**config.mk**
```make
export PLATFORM = ihp-sg13g2
export DESIGN_NAME = vm_change_dispenser
export DESIGN_NICKNAME = d
export VERILOG_FILES = /design/src/rtl/vm_pkg.sv /design/src/rtl/vm_coin_counter.sv /design/src/rtl/vm_change_dispenser.sv
export SDC_FILE = /design/constraint.sdc
export NUM_CORES = 1
export LEC_CHECK = 0
export ABC_AREA = 1
export ABC_CLOCK_PERIOD_IN_PS = 3700
export BUFFER_PORTS_ARGS = -buffer_cell sg13g2_buf_2
export CORE_MARGIN = 35
export CORE_UTILIZATION = 50
export CTS_CLUSTER_DIAMETER = 60
export DETAILED_ROUTE_END_ITERATION = 6
export MAX_ROUTING_LAYER = Metal4
export PLACE_DENSITY_LB_ADDON = 0.05
export SYNTH_ARGS = -nofsm -noshare
export SYNTH_HDL_FRONTEND = slang
export SYNTH_SLANG_ARGS = --single-unit
```
**constraint.sdc**
```tcl
create_clock -name clk -period 3.7 [get_ports clk]
set_input_delay 0.37 -clock clk [delete_from_list [all_inputs] [get_ports clk]]
set_output_delay 0.37 -clock clk [all_outputs]
set_load 0.02 [all_outputs]
```
**src/rtl/vm_pkg.sv**
```systemverilog
// Shared types and constants for the vending-machine change payout path.
package vm_pkg;
  typedef enum logic [1:0] {IDLE, PLAN, COIN, GAP} state_e;
  typedef enum logic {DIME, NICKEL} coin_e;

  localparam logic [1:0] ERR_NONE    = 2'b00;
  localparam logic [1:0] ERR_INSUF   = 2'b01;
  localparam logic [1:0] ERR_TIMEOUT = 2'b10;

  // Coin values in nickel units
  localparam int COIN_VALUE_DIME   = 2;
  localparam int COIN_VALUE_NICKEL = 1;
endpackage

```
**src/rtl/vm_coin_counter.sv**
```systemverilog
// Saturating up/down inventory counter; simultaneous inc and dec cancel out.
module vm_coin_counter #(
  parameter int               WIDTH = 8,
  parameter logic [WIDTH-1:0] INIT  = '0
) (
  input  logic             clk,
  input  logic             rst,
  input  logic             inc,
  input  logic             dec,
  output logic [WIDTH-1:0] count
);
  logic [WIDTH-1:0] cnt_q;

  always_ff @(posedge clk or negedge rst) begin
    if (!rst)                                 cnt_q <= INIT;
    else if (inc && !dec && (cnt_q != '1))    cnt_q <= cnt_q + WIDTH'(1);
    else if (dec && !inc && (cnt_q != '0))    cnt_q <= cnt_q - WIDTH'(1);
  end

  assign count = cnt_q;
endmodule

```
**src/rtl/vm_change_dispenser.sv**
```systemverilog
// Change payout: greedy dime-first planning, one-coin-at-a-time eject with ack
// handshake and timeout, and dime/nickel inventory tracking.
module vm_change_dispenser
  import vm_pkg::*;
#(
  parameter int AMT_W        = 5,
  parameter int CNT_W        = 8,
  parameter int ACK_TIMEOUT  = 15,
  parameter int INIT_DIMES   = 0,
  parameter int INIT_NICKELS = 0
) (
  input  logic             clk,
  input  logic             rst,
  input  logic             req_valid,
  input  logic [AMT_W-1:0] req_amount,
  output logic             req_ready,
  input  logic             refill_d,
  input  logic             refill_n,
  output logic             dime_out,
  output logic             nickel_out,
  input  logic             mech_ack,
  output logic             done,
  output logic             err,
  output logic [1:0]       err_code,
  output logic [CNT_W-1:0] dime_cnt,
  output logic [CNT_W-1:0] nickel_cnt
);
  localparam int TW = $clog2(ACK_TIMEOUT + 1);
  localparam int PW = CNT_W + AMT_W + 1;

  state_e           state_q, state_d;
  logic [AMT_W-1:0] amt_q, amt_d;
  logic [AMT_W:0]   nd_q, nd_d, nn_q, nn_d;
  logic [TW-1:0]    to_q, to_d;
  logic             done_q, done_d, err_q, err_d;
  logic [1:0]       code_q, code_d;
  logic             dec_dime, dec_nick;
  coin_e            cur_coin;
  logic [PW-1:0]    half, dcnt, plan_nd, plan_nn;

  vm_coin_counter #(.WIDTH(CNT_W), .INIT(CNT_W'(INIT_DIMES))) u_dimes (
    .clk(clk), .rst(rst), .inc(refill_d), .dec(dec_dime), .count(dime_cnt));

  vm_coin_counter #(.WIDTH(CNT_W), .INIT(CNT_W'(INIT_NICKELS))) u_nickels (
    .clk(clk), .rst(rst), .inc(refill_n), .dec(dec_nick), .count(nickel_cnt));

  // Planner works in a width that holds both the amount and the inventory
  assign half     = PW'(amt_q >> 1);
  assign dcnt     = PW'(dime_cnt);
  assign plan_nd  = (dcnt < half) ? dcnt : half;
  assign plan_nn  = PW'(amt_q) - PW'(COIN_VALUE_DIME) * plan_nd;
  assign cur_coin = (nd_q != '0) ? DIME : NICKEL;

  always_comb begin
    state_d  = state_q;
    amt_d    = amt_q;
    nd_d     = nd_q;
    nn_d     = nn_q;
    to_d     = to_q;
    done_d   = 1'b0;
    err_d    = 1'b0;
    code_d   = ERR_NONE;
    dec_dime = 1'b0;
    dec_nick = 1'b0;
    case (state_q)
      IDLE: if (req_valid) begin
        amt_d = req_amount;
        if (req_amount == '0) done_d  = 1'b1;
        else                  state_d = PLAN;
      end
      PLAN: if (plan_nn > PW'(nickel_cnt)) begin
        err_d   = 1'b1;
        code_d  = ERR_INSUF;
        state_d = IDLE;
      end else begin
        nd_d    = (AMT_W+1)'(plan_nd);
        nn_d    = (AMT_W+1)'(plan_nn);
        to_d    = '0;
        state_d = COIN;
      end
      COIN: if (mech_ack) begin
        if (cur_coin == DIME) begin
          nd_d     = nd_q - (AMT_W+1)'(1);
          dec_dime = 1'b1;
        end else begin
          nn_d     = nn_q - (AMT_W+1)'(1);
          dec_nick = 1'b1;
        end
        state_d = GAP;
      end else if (to_q == TW'(ACK_TIMEOUT - 1)) begin
        err_d   = 1'b1;
        code_d  = ERR_TIMEOUT;
        state_d = IDLE;
      end else begin
        to_d = to_q + TW'(1);
      end
      GAP: if ((nd_q | nn_q) != '0) begin
        to_d    = '0;
        state_d = COIN;
      end else begin
        done_d  = 1'b1;
        state_d = IDLE;
      end
      default: state_d = IDLE;
    endcase
  end

  always_ff @(posedge clk or negedge rst) begin
    if (!rst) begin
      state_q <= IDLE;
      amt_q   <= '0;
      nd_q    <= '0;
      nn_q    <= '0;
      to_q    <= '0;
      done_q  <= 1'b0;
      err_q   <= 1'b0;
      code_q  <= ERR_NONE;
    end else begin
      state_q <= state_d;
      amt_q   <= amt_d;
      nd_q    <= nd_d;
      nn_q    <= nn_d;
      to_q    <= to_d;
      done_q  <= done_d;
      err_q   <= err_d;
      code_q  <= code_d;
    end
  end

  assign req_ready  = (state_q == IDLE);
  assign dime_out   = (state_q == COIN) && (cur_coin == DIME);
  assign nickel_out = (state_q == COIN) && (cur_coin == NICKEL);
  assign done       = done_q;
  assign err        = err_q;
  assign err_code   = code_q;
endmodule

```
==> After elaboration in Yosys (flattened, before gate mapping) <==
Index checks and enable logic that the tools add are counted.
{ "totals": {"register_bits": 43, "out_inout_bits": 23, "elab_cells": 109} }
{ "op_classes": {"n_eq_ne": 16, "mux": 43, "reduce_logical": 29, "n_bitwise": 1, "order_cmp": 2, "add_sub_neg": 8} }
{ "ops": {"columns": ["op", "n"], "rows": [
  ["$mux W8", 5],
  ["$mux W6", 6],
  ["$pmux W6 S2", 2],
  ["$ne A2 B2 Y1 const B", 9],
  ["$add A8 B1 Y8 const B", 2],
  ["$mux W2", 8],
  ["$mux W4", 4],
  ["$ne A8 B8 Y1 const B", 2],
  ["$reduce_bool A8 Y1", 2],
  ["$sub A8 B1 Y8 const B", 2],
  ["$gt A14 B8 Y1", 1],
  ["$mux W1", 13],
  ["$pmux W4 S3", 1],
  ["$reduce_bool A6 Y1", 2],
  ["$sub A6 B1 Y6 const B", 2],
  ["$logic_and A1 B1 Y1", 10],
  ["$sub A5 B9 Y10", 1],
  ["$lt A8 B4 Y1", 1],
  ["$pmux W2 S4", 1],
  ["$reduce_and A4 Y1", 2],
  ["$or A6 B6 Y6", 1],
  ["$reduce_bool A2 Y1", 3],
  ["$logic_not A5 Y1", 1],
  ["$reduce_and A5 Y1", 1],
  ["12 further kinds", 17]
]} }

==> Longest topological paths before layout <==
Gate-level depths: netlist (run 1).
{ "logic_depth": {"word_depth": 8, "depth_mapped": 20} }

==> Cells and area by module <==
Synthesis (run 1) repeated with hierarchy kept, for this count alone.
{ "unflattened": {"hier_cells": 431, "area_unflattened_um2": 5404.9} }
{ "by_module_without_submodules": {"columns": ["module", "seq_area_each_um2", "cells_per_inst", "n_inst", "area_per_inst_um2"], "rows": [
  ["vm_change_dispenser", 1322.7, 262, 1, 3249.4],
  ["vm_coin_counter at u_dimes", 391.9, 85, 1, 1077.7],
  ["vm_coin_counter at u_nickels", 391.9, 84, 1, 1077.7]
]} }

==> Worst setup path before layout (run 1) <==
No wires, ideal clock.
{ "synth_path": {"kind": "reg2reg", "startpoint": "reg u_dimes.cnt_q[0] (netlist: u_dimes.count[0])", "endpoint": "reg nn_q[0]", "n_path_buf": 3, "t_arrival_ns": 1.480, "path_stages_with_launch": 21, "setup_time_ns": 0.121, "setup_slack_ns": 2.100, "cell_sequence": "dfrbpq_1 buf_4 nor2_2 nand2_1 nand2_1 nand2_1 nand2_2 buf_8 nand2_1 nand2_2 nand2_1 nand2_1 nand2_1 nand2_1 nand2_1 nand3_1 nand3_1 buf_4 nand3_1 nand2_1 nand2_1"} }
{ "synth_via": {"elab_chain_cells": 6} }
{ "synth_rtl": {"columns": ["item", "line", "source"], "rows": [
  ["start: declaration", "vm_coin_counter.sv:12", "logic [WIDTH-1:0] cnt_q;"],
  ["start signal: assignment", "vm_coin_counter.sv:16", "else if (inc && !dec && (cnt_q != '1)) cnt_q <= cnt_q + WIDTH'(1);"],
  ["start signal: assignment", "vm_coin_counter.sv:17", "else if (dec && !inc && (cnt_q != '0)) cnt_q <= cnt_q - WIDTH'(1);"],
  ["$lt A8 B4 Y1", "vm_change_dispenser.sv:50", "assign plan_nd = (dcnt < half) ? dcnt : half;"],
  ["$mux W8 *", "vm_change_dispenser.sv:50", null],
  ["$sub A5 B9 Y10 *", "vm_change_dispenser.sv:51", "assign plan_nn = PW'(amt_q) - PW'(COIN_VALUE_DIME) * plan_nd;"],
  ["$gt A14 B8 Y1 *", "vm_change_dispenser.sv:71", "PLAN: if (plan_nn > PW'(nickel_cnt)) begin"],
  ["$ne A2 B2 Y1 (no line) *", null, null],
  ["$reduce_and A4 Y1 (no line) *", null, null],
  ["end signal: assignment", "vm_change_dispenser.sv:122", "nn_q <= nn_d;"],
  ["end: declaration", "vm_change_dispenser.sv:33", "logic [AMT_W:0] nd_q, nd_d, nn_q, nn_d;"]
]} }
Mark *: on every way between the ends. The rest lies on a longest branch, timed or not.
A chain may end at the register's enable or synchronous reset.

==> Worst setup path after layout (run 1) <==
{ "layout_path": {"startpoint": "reg u_dimes.cnt_q[6] (netlist: u_dimes.count[6])", "endpoint": "reg nd_q[1]"} }
{ "layout_via": {"elab_chain_cells": 6, "elab_cells_between_ends": 8, "cone_classes": "1 x add/sub; 2 x order compare; 1 x eq/ne; 3 x mux; 1 x reduce/logical"} }
{ "layout_rtl": {"columns": ["item", "line", "source"], "rows": [
  ["$lt A8 B4 Y1", "vm_change_dispenser.sv:50", null],
  ["$mux W8 *", "vm_change_dispenser.sv:50", null],
  ["$sub A5 B9 Y10", "vm_change_dispenser.sv:51", null],
  ["$gt A14 B8 Y1", "vm_change_dispenser.sv:71", null],
  ["$ne A2 B2 Y1 (no line)", null, null],
  ["$reduce_and A4 Y1 (no line)", null, null],
  ["end signal: assignment", "vm_change_dispenser.sv:121", "nd_q <= nd_d;"],
  ["end: declaration", "vm_change_dispenser.sv:33", null]
]} }
Mark *: on every way between the ends. The rest lies on a longest branch, timed or not. The select of a mux whose other input is x is not followed.

==> summary.txt, run 1 <==
Total Routing Usage GR - 6.68%
Max-fanout violation count - 0
Seq pwr share - 46.3%
CTS Hold Bufs - 0
Initial DRC count - 139
Max Fanout on Critical Path - 7
Psw - 0.885 mW
Synthesized flop and latch total - 43
Setup ws final - 1500 ps
Tightest Hold Check Type - flop to flop
Final worst path period share - 59.4%
Initial antenna violation count - 0
Post-CTS Setup Bufs - 0
Slew margin rel. - 87.1%
Critical path required time - 3810 ps
Final Hold Viols - 0
Post-route ant nets - 0
Initial Util - 52.1%
Post-CTS Resized - 0
Vias in the first global route - 2,747
Crit Path Class - flop to flop
Clock power frac - 9.0%
Num CTS Buffers - 9
Status - completed
CP Launch Type - flop
Combinational fraction of design power - 44.8%
Worst Max-Slew Pin Slew - 324 ps
Hold path cells - 2
Metal3 wire len - 4.52 mm
Metal4 wire len - 259 um
Top_reg_cell synth - dfrbpq_1
Switching power share of the total - 39.6%
WL/cell - 22.2 um
Avg Cell Area, Syn - 12.8 um2
# H-tree levels - 3
Syn Nets - 420
Die Y - 172 um
Vias - 2,777
Layout cell share with drive strength beyond 1 - 13.9%
Largest net degree at the start of global routing - 9
Worst Skew - 7.63 ps
DP HPWL - 8.37 mm
Final TNS setup - 0 ps
Synth area leader - dfrbpq_1
Total of max-cap violations - 0
Mapped cell area - 5240 um2
Most frequent cells after synthesis - nand2_1, inv_1, dfrbpq_1, o21ai_1, nor2_1
Internal power - 1.35 mW
Clock tree buffer depth - 2
Seq/Total Area, Yosys - 40.2%
Hold_sp - nn_q[5]
Crit end category - flop
Std cell rows - 26
Leak pwr - 287 nW
Total congestion overflow - 0
Core ar. - 10,000 um2
CTS tree - built
First-pass detailed-route iteration total - 6
R2r worst-path depth - 19
Worst-Skew Late Latency - 230 ps
Clock root cell - buf_4
Setup WS pre-CTS - 1550 ps
Peak supply drop - 0.00574 V
Post-synthesis cell count - 409
Synth top area share - 40.2%
Cell with the most instances after synthesis - nand2_1
Fin nets - 475
PD cells - 389 nW/um2
First-pass GRT wire length - 16.2 mm
Final setup viols - 0
Clock transition at path regs - 50 ps
Tap cell count - 0
Yosys warns - 1
Number of I/O port buffers - 33
Final GP Congestion - 0.601
Minimum clock period - 2200 ps
Final Max Tran Viols - 0
Crit path arrival time - 2310 ps
RSZ-0062 raised after global routing - no
CTS Sinks - 43
Area grow syn2layout - 9.63%
Aggregate routed wire length - 10.4 mm
Total Die Area - 29,700 um2
IO Pins - 34
Die width - 172 um
Via density - 5.95
Top post-synthesis cells by area - dfrbpq_1, nand2_1, o21ai_1
Wl on Metal2 - 5.59 mm
Reg2reg start - u_dimes.count[6]
Max Freq - 0.455 GHz
Residual DRC count - 0
Setup crit start - u_dimes.count[6]
Yosys cell types - 29
Inserted Diodes - 0
==> cell families after synthesis <==
logic type                count (synthesis)  synth area share, %
and+or+nand+nor                         214                 34.5
DFF                                      43                 40.2
xor gates and xnor gates                 15                 4.16
muxes                                     1                0.346
buffers and inverters                    61                 7.41
AOI/OAI and AO/OA                        75                 13.4
==> area by class of cell <==
class	count	area, um2
repair buffers	52	437
multi-input cells	305	2740
inverters	53	298
flip-flops and latches	43	2110
clock buffers	9	131
fillers	601	4310
clock inverters	5	27.2
==> cells in the final DEF, fill, tap and decap left out <==
| cell type | synthesis | routed |
|---|---|---|
| a21o_1 | 1 | 1 |
| a21oi_1 | 27 | 27 |
| a21oi_2 | 1 | 1 |
| a221oi_1 | 1 | 1 |
| a22oi_1 | 4 | 4 |
| buf_1 | 4 | 19 |
| buf_2 | 1 | 33 |
| buf_4 | 2 | 9 |
| dfrbpq_1 | 43 | 43 |
| inv_1 | 50 | 55 |
| inv_2 | 2 | 2 |
| inv_4 | 1 | 1 |
| mux2_1 | 1 | 1 |
| nand2_1 | 94 | 94 |
| nand2_2 | 11 | 11 |
| nand2b_1 | 5 | 5 |
| nand3_1 | 23 | 23 |
| nand3b_1 | 3 | 3 |
| nand4_1 | 19 | 19 |
| nor2_1 | 33 | 33 |
| nor2_2 | 7 | 7 |
| nor2b_1 | 5 | 5 |
| nor3_1 | 8 | 8 |
| nor3_2 | 1 | 1 |
| nor4_1 | 5 | 5 |
| o21ai_1 | 41 | 41 |
| xnor2_1 | 13 | 13 |
| xor2_1 | 2 | 2 |
==> path summary, 6_finish.rpt <==
path | to | slack (ps)
setup / recovery | nd_q[1] | 1500
hold reg to reg | nn_q[5] | 310
max in group asynchronous | amt_q[4] | 2470
setup reg to reg | nd_q[1] | 1500
min in group asynchronous | nn_q[0] | 340
hold / removal | nn_q[5] | 310
==> critical path: stages, from the launching register on <==
cell and delay (ps):
dfrbpq_1 220, nor2_1 90, nand2_2 90, nor2_2 70, nand2_1 100, nand2_2 80, buf_1 150, inv_2 60
a21oi_2 70, nand3_1 110, nand2_1 80, nand2_1 50, nand2_1 40, nand3_1 70, nand3_1 120, buf_1 150
buf_1 170, nand3_1 220, nand2_1 70, nand2_1 60
==> per-stage QoR <==
| step | area [um2] | total power, mW | std cells | hold WS (ps) | util (%) |
|---|---|---|---|---|---|
| floorplan | 5240 | 1.75 | 409 | 277 | - |
| global placement | 5580 | 2.03 | 453 | 295 | 55.6 |
| detailed placement | 5580 | 2.04 | 453 | 298 | 55.6 |
| CTS | 5740 | 2.25 | 467 | 314 | 57.2 |
| global route | 5740 | 2.41 | 467 | 302 | 57.2 |
| finish | 5740 | 2.24 | 467 | 309 | 57.2 |
==> layer usage <==
layer,up-vias,GRT usage [%],part of all wire (%)
Metal5,-,-,0
Metal4,0,0,2.5
Metal3,40,7.84,44
Metal2,1238,11.9,54
Metal1,1499,-,-
==> flip-flops by register name, summed over array words and instances (netlist names) <==
name	cells
nn_q	6
state_q	2
err	1
amt_q	5
to_q	4
u_dimes.count	8
done	1
nd_q	6
u_nickels.count	8
err_code	2
==> power groups by stage <==
stage / logic [mW] / clock network, mW / registers [mW]
2_1_floorplan: 0.700 / 0 / 1.05
3_3_place_gp: 0.990 / 0 / 1.04
3_5_place_dp: 0.999 / 0 / 1.05
4_1_cts: 1.00 / 0.207 / 1.04
5_1_grt: 1.12 / 0.227 / 1.06
6_report: 1.00 / 0.200 / 1.03
Power figures use the tool's default switching activity.
==> run 2: changes to the inputs <==
Settings changed: ABC_AREA 1 to 0, ABC_CLOCK_PERIOD_IN_PS 3700 to 1850.
Clock period 3.7 ns to 1.85 ns, I/O delays scaled along.
==> run 2 against run 1 <==
  * Hold slack worse by 170 ps
  * Global-route usage is 0.65 points lower
  * Via count is 18% lower
  * Setup slack worse by 1200 ps
  * Final area is 8.3% lower
  * Cell count is 21% lower
  * Largest power group unchanged
  * Largest cell class unchanged
==> summary.txt, run 2 <==
Syn Nets - 317 (-25%)
Vias - 2,264 (-18%)
Yosys cell types - 34 (+17%)
CP Launch Type - flop
Final GP Congestion - 0.601 (about the same)
Post-CTS Setup Bufs - 0 (unchanged)
Minimum clock period - 1580 ps (-621 ps)
Area grow syn2layout - 10.6%
Seq/Total Area, Yosys - 44.3% (+4.1 points)
# H-tree levels - 3 (unchanged)
Largest net degree at the start of global routing - 9 (unchanged)
Reg2reg start - u_dimes.count[0]
Max Fanout on Critical Path - 8 (+1)
Yosys warns - 1 (unchanged)
Crit Path Class - flop to flop
Die width - 168 um (-2.8%)
Synth area leader - dfrbpq_1
Total of max-cap violations - 0 (unchanged)
Tot Pwr - 3.90 mW (+74%)
Crit-path cells - nor2b_2 -> xnor2_1 -> nor3_1 -> or2_1 -> a22oi_1 -> o21ai_1 -> a21oi_2 -> buf_1 -> o21ai_1 -> a22oi_1
Leak pwr - 266 nW (-7.2%)
Mapped cell area - 4760 um2 (-9.1%)
Clock tree buffer depth - 2 (unchanged)
Cell with the most instances after synthesis - dfrbpq_1
Tap cell count - 0 (unchanged)
Layout cell share with drive strength beyond 1 - 15.4% (+1.5 points)
Total Die Area - 28,100 um2 (-5.5%)
Critical Path Sink - nd_q[3]
Top_reg_cell synth - dfrbpq_1
Avg Cell Area, Syn - 15.6 um2 (+21%)
Tightest Hold Check Type - primary input to asynchronous set/reset pin
Flop2flop setup slack - 270 ps (-1230 ps)
R2r worst-path depth - 10 (-9)
Leading cell type in the layout, fill and taps excluded - dfrbpq_1
Via density - 6.14 (+3.2%)
Critical path required time - 1960 ps (-1850 ps)
Crit path arrival time - 1690 ps (-620 ps)
Worst reg2reg endpoint - nd_q[3]
Clock transition at path regs - 50 ps (about the same)
Total congestion overflow - 0 (unchanged)
Post-synthesis cell count - 306 (-25%)
Critical Path Slowest Stage Cell - dfrbpq_1
Initial DRC count - 93 (-33%)
Setup crit start - u_dimes.count[0]
RSZ-0062 raised after global routing - no
Most frequent cells in the layout - dfrbpq_1, buf_2, o21ai_1, buf_1, nor2_1
Setup WS pre-CTS - 266 ps (-1280 ps)
Fin nets - 377 (-21%)
Std cell rows - 25 (-3.8%)
Max Freq - 0.634 GHz (+39%)
Vias in the first global route - 2,333 (-15%)
Final Max Tran Viols - 0 (unchanged)
Die Y - 168 um (-2.8%)
Crit end category - flop
Number of I/O port buffers - 33 (unchanged)
Inserted Diodes - 0 (unchanged)
Peak supply drop - 0.0115 V (+100%)
Highest cell delay on the worst timing path - 220 ps (about the same)
Initial Util - 51.7% (-0.45 points)
PD cells - 740 nW/um2 (+90%)
First-pass GRT wire length - 14.4 mm (-11%)
Worst-Skew Late Latency - 230 ps (about the same)
Residual DRC count - 0 (unchanged)
DP HPWL - 7.25 mm (-13%)
Worst Skew - 6.47 ps (-1.16 ps)
Final setup viols - 0 (unchanged)
Total Routing Usage GR - 6.02% (-0.65 points)
Core ar. - 9210 um2 (-8.4%)
CTS tree - built
Worst Max-Slew Pin Slew - 291 ps (-33.5 ps)
Most frequent cells after synthesis - dfrbpq_1, o21ai_1, nor2_1, a21oi_1, nand2_1
Setup ws final - 272 ps (-1230 ps)
Clock root cell - buf_4
WL/cell - 24.4 um (+9.9%)
Initial antenna violation count - 0 (unchanged)
Final Hold Viols - 0 (unchanged)
Hold WS - 139 ps (-171 ps)
Top post-synthesis cells by area - dfrbpq_1, o21ai_1, xnor2_1
Num CTS Buffers - 9 (unchanged)
CTS Hold Bufs - 0 (unchanged)
Status - completed
Post-CTS Resized - 0 (unchanged)
Aggregate routed wire length - 9.00 mm (-13%)
CTS Sinks - 43 (unchanged)
IO Pins - 34 (unchanged)
Final worst path period share - 85.3% (+26 points)
Synthesized flop and latch total - 43 (unchanged)
Final TNS setup - 0 ps (unchanged)
Post-route ant nets - 0 (unchanged)
Synth top area share - 44.3% (+4.1 points)
Slew margin rel. - 88.4% (+1.3 points)
Max-fanout violation count - 0 (unchanged)
First-pass detailed-route iteration total - 4 (-2)
==> run 2: worst min path at each step <==
stage | endpoint | slack (ps) | cells after the start
after CTS | u_nickels.count[1] | 130 | 1
after global placement | nn_q[5] | 270 | 1
after global routing | u_nickels.count[1] | 110 | 1
after floorplan | nn_q[5] | 260 | 1
final | u_nickels.count[1] | 140 | 1
after detailed placement | nn_q[5] | 270 | 1
==> run 2: cell families (layout without fill, tap and decap cells) <==
| group | after synthesis | after routing | share of synthesized area [%] |
|---|---|---|---|
| compound gates | 72 | 72 | 15.1 |
| mux | 7 | 7 | 2.67 |
| buf+inv | 28 | 91 | 5.07 |
| xor+xnor | 19 | 19 | 5.80 |
| simple gates | 137 | 137 | 27.1 |
| flops | 43 | 43 | 44.3 |
==> run 2: routing by layer <==
metal | track usage [%] | wire, um | up-vias
Metal3 | 7.04 | 3980 | 26
Metal4 | 0 | 121 | 0
Metal5 | - | 0 | -
Metal2 | 10.8 | 4900 | 1010
Metal1 | - | - | 1228
==> run 2: where the power goes <==
group	internal [mW]	switching, mW
clock network	0.187	0.208
registers	1.75	0.279
logic	0.642	0.832
==> run 2: worst max-delay path, delay by kind of cell (launching register included) <==
| family | cells | cell delay (ps) |
|---|---|---|
| AO/OA/AOI/OAI | 5 | 590 |
| AND/OR/NAND/NOR | 3 | 370 |
| flip-flops | 1 | 220 |
| buffers and inverters | 1 | 140 |
| XOR/XNOR | 1 | 130 |
==> run 2: stage by stage <==
stage | instance area, um2 | instances | util, %
2_1_floorplan | 4760 | 306 | -
3_3_place_gp | 5110 | 355 | 55.4
3_5_place_dp | 5110 | 355 | 55.4
4_1_cts | 5260 | 369 | 57.2
5_1_grt | 5260 | 369 | 57.2
6_report | 5260 | 369 | 57.2
==> run 2: cell type report <==
type | instances | area [um2]
clock buffer | 9 | 131
clock inverter | 5 | 27.2
fill | 538 | 3940
inverter | 17 | 92.5
multi-input combinational | 235 | 2410
sequential | 43 | 2110
timing repair buffer | 60 | 495
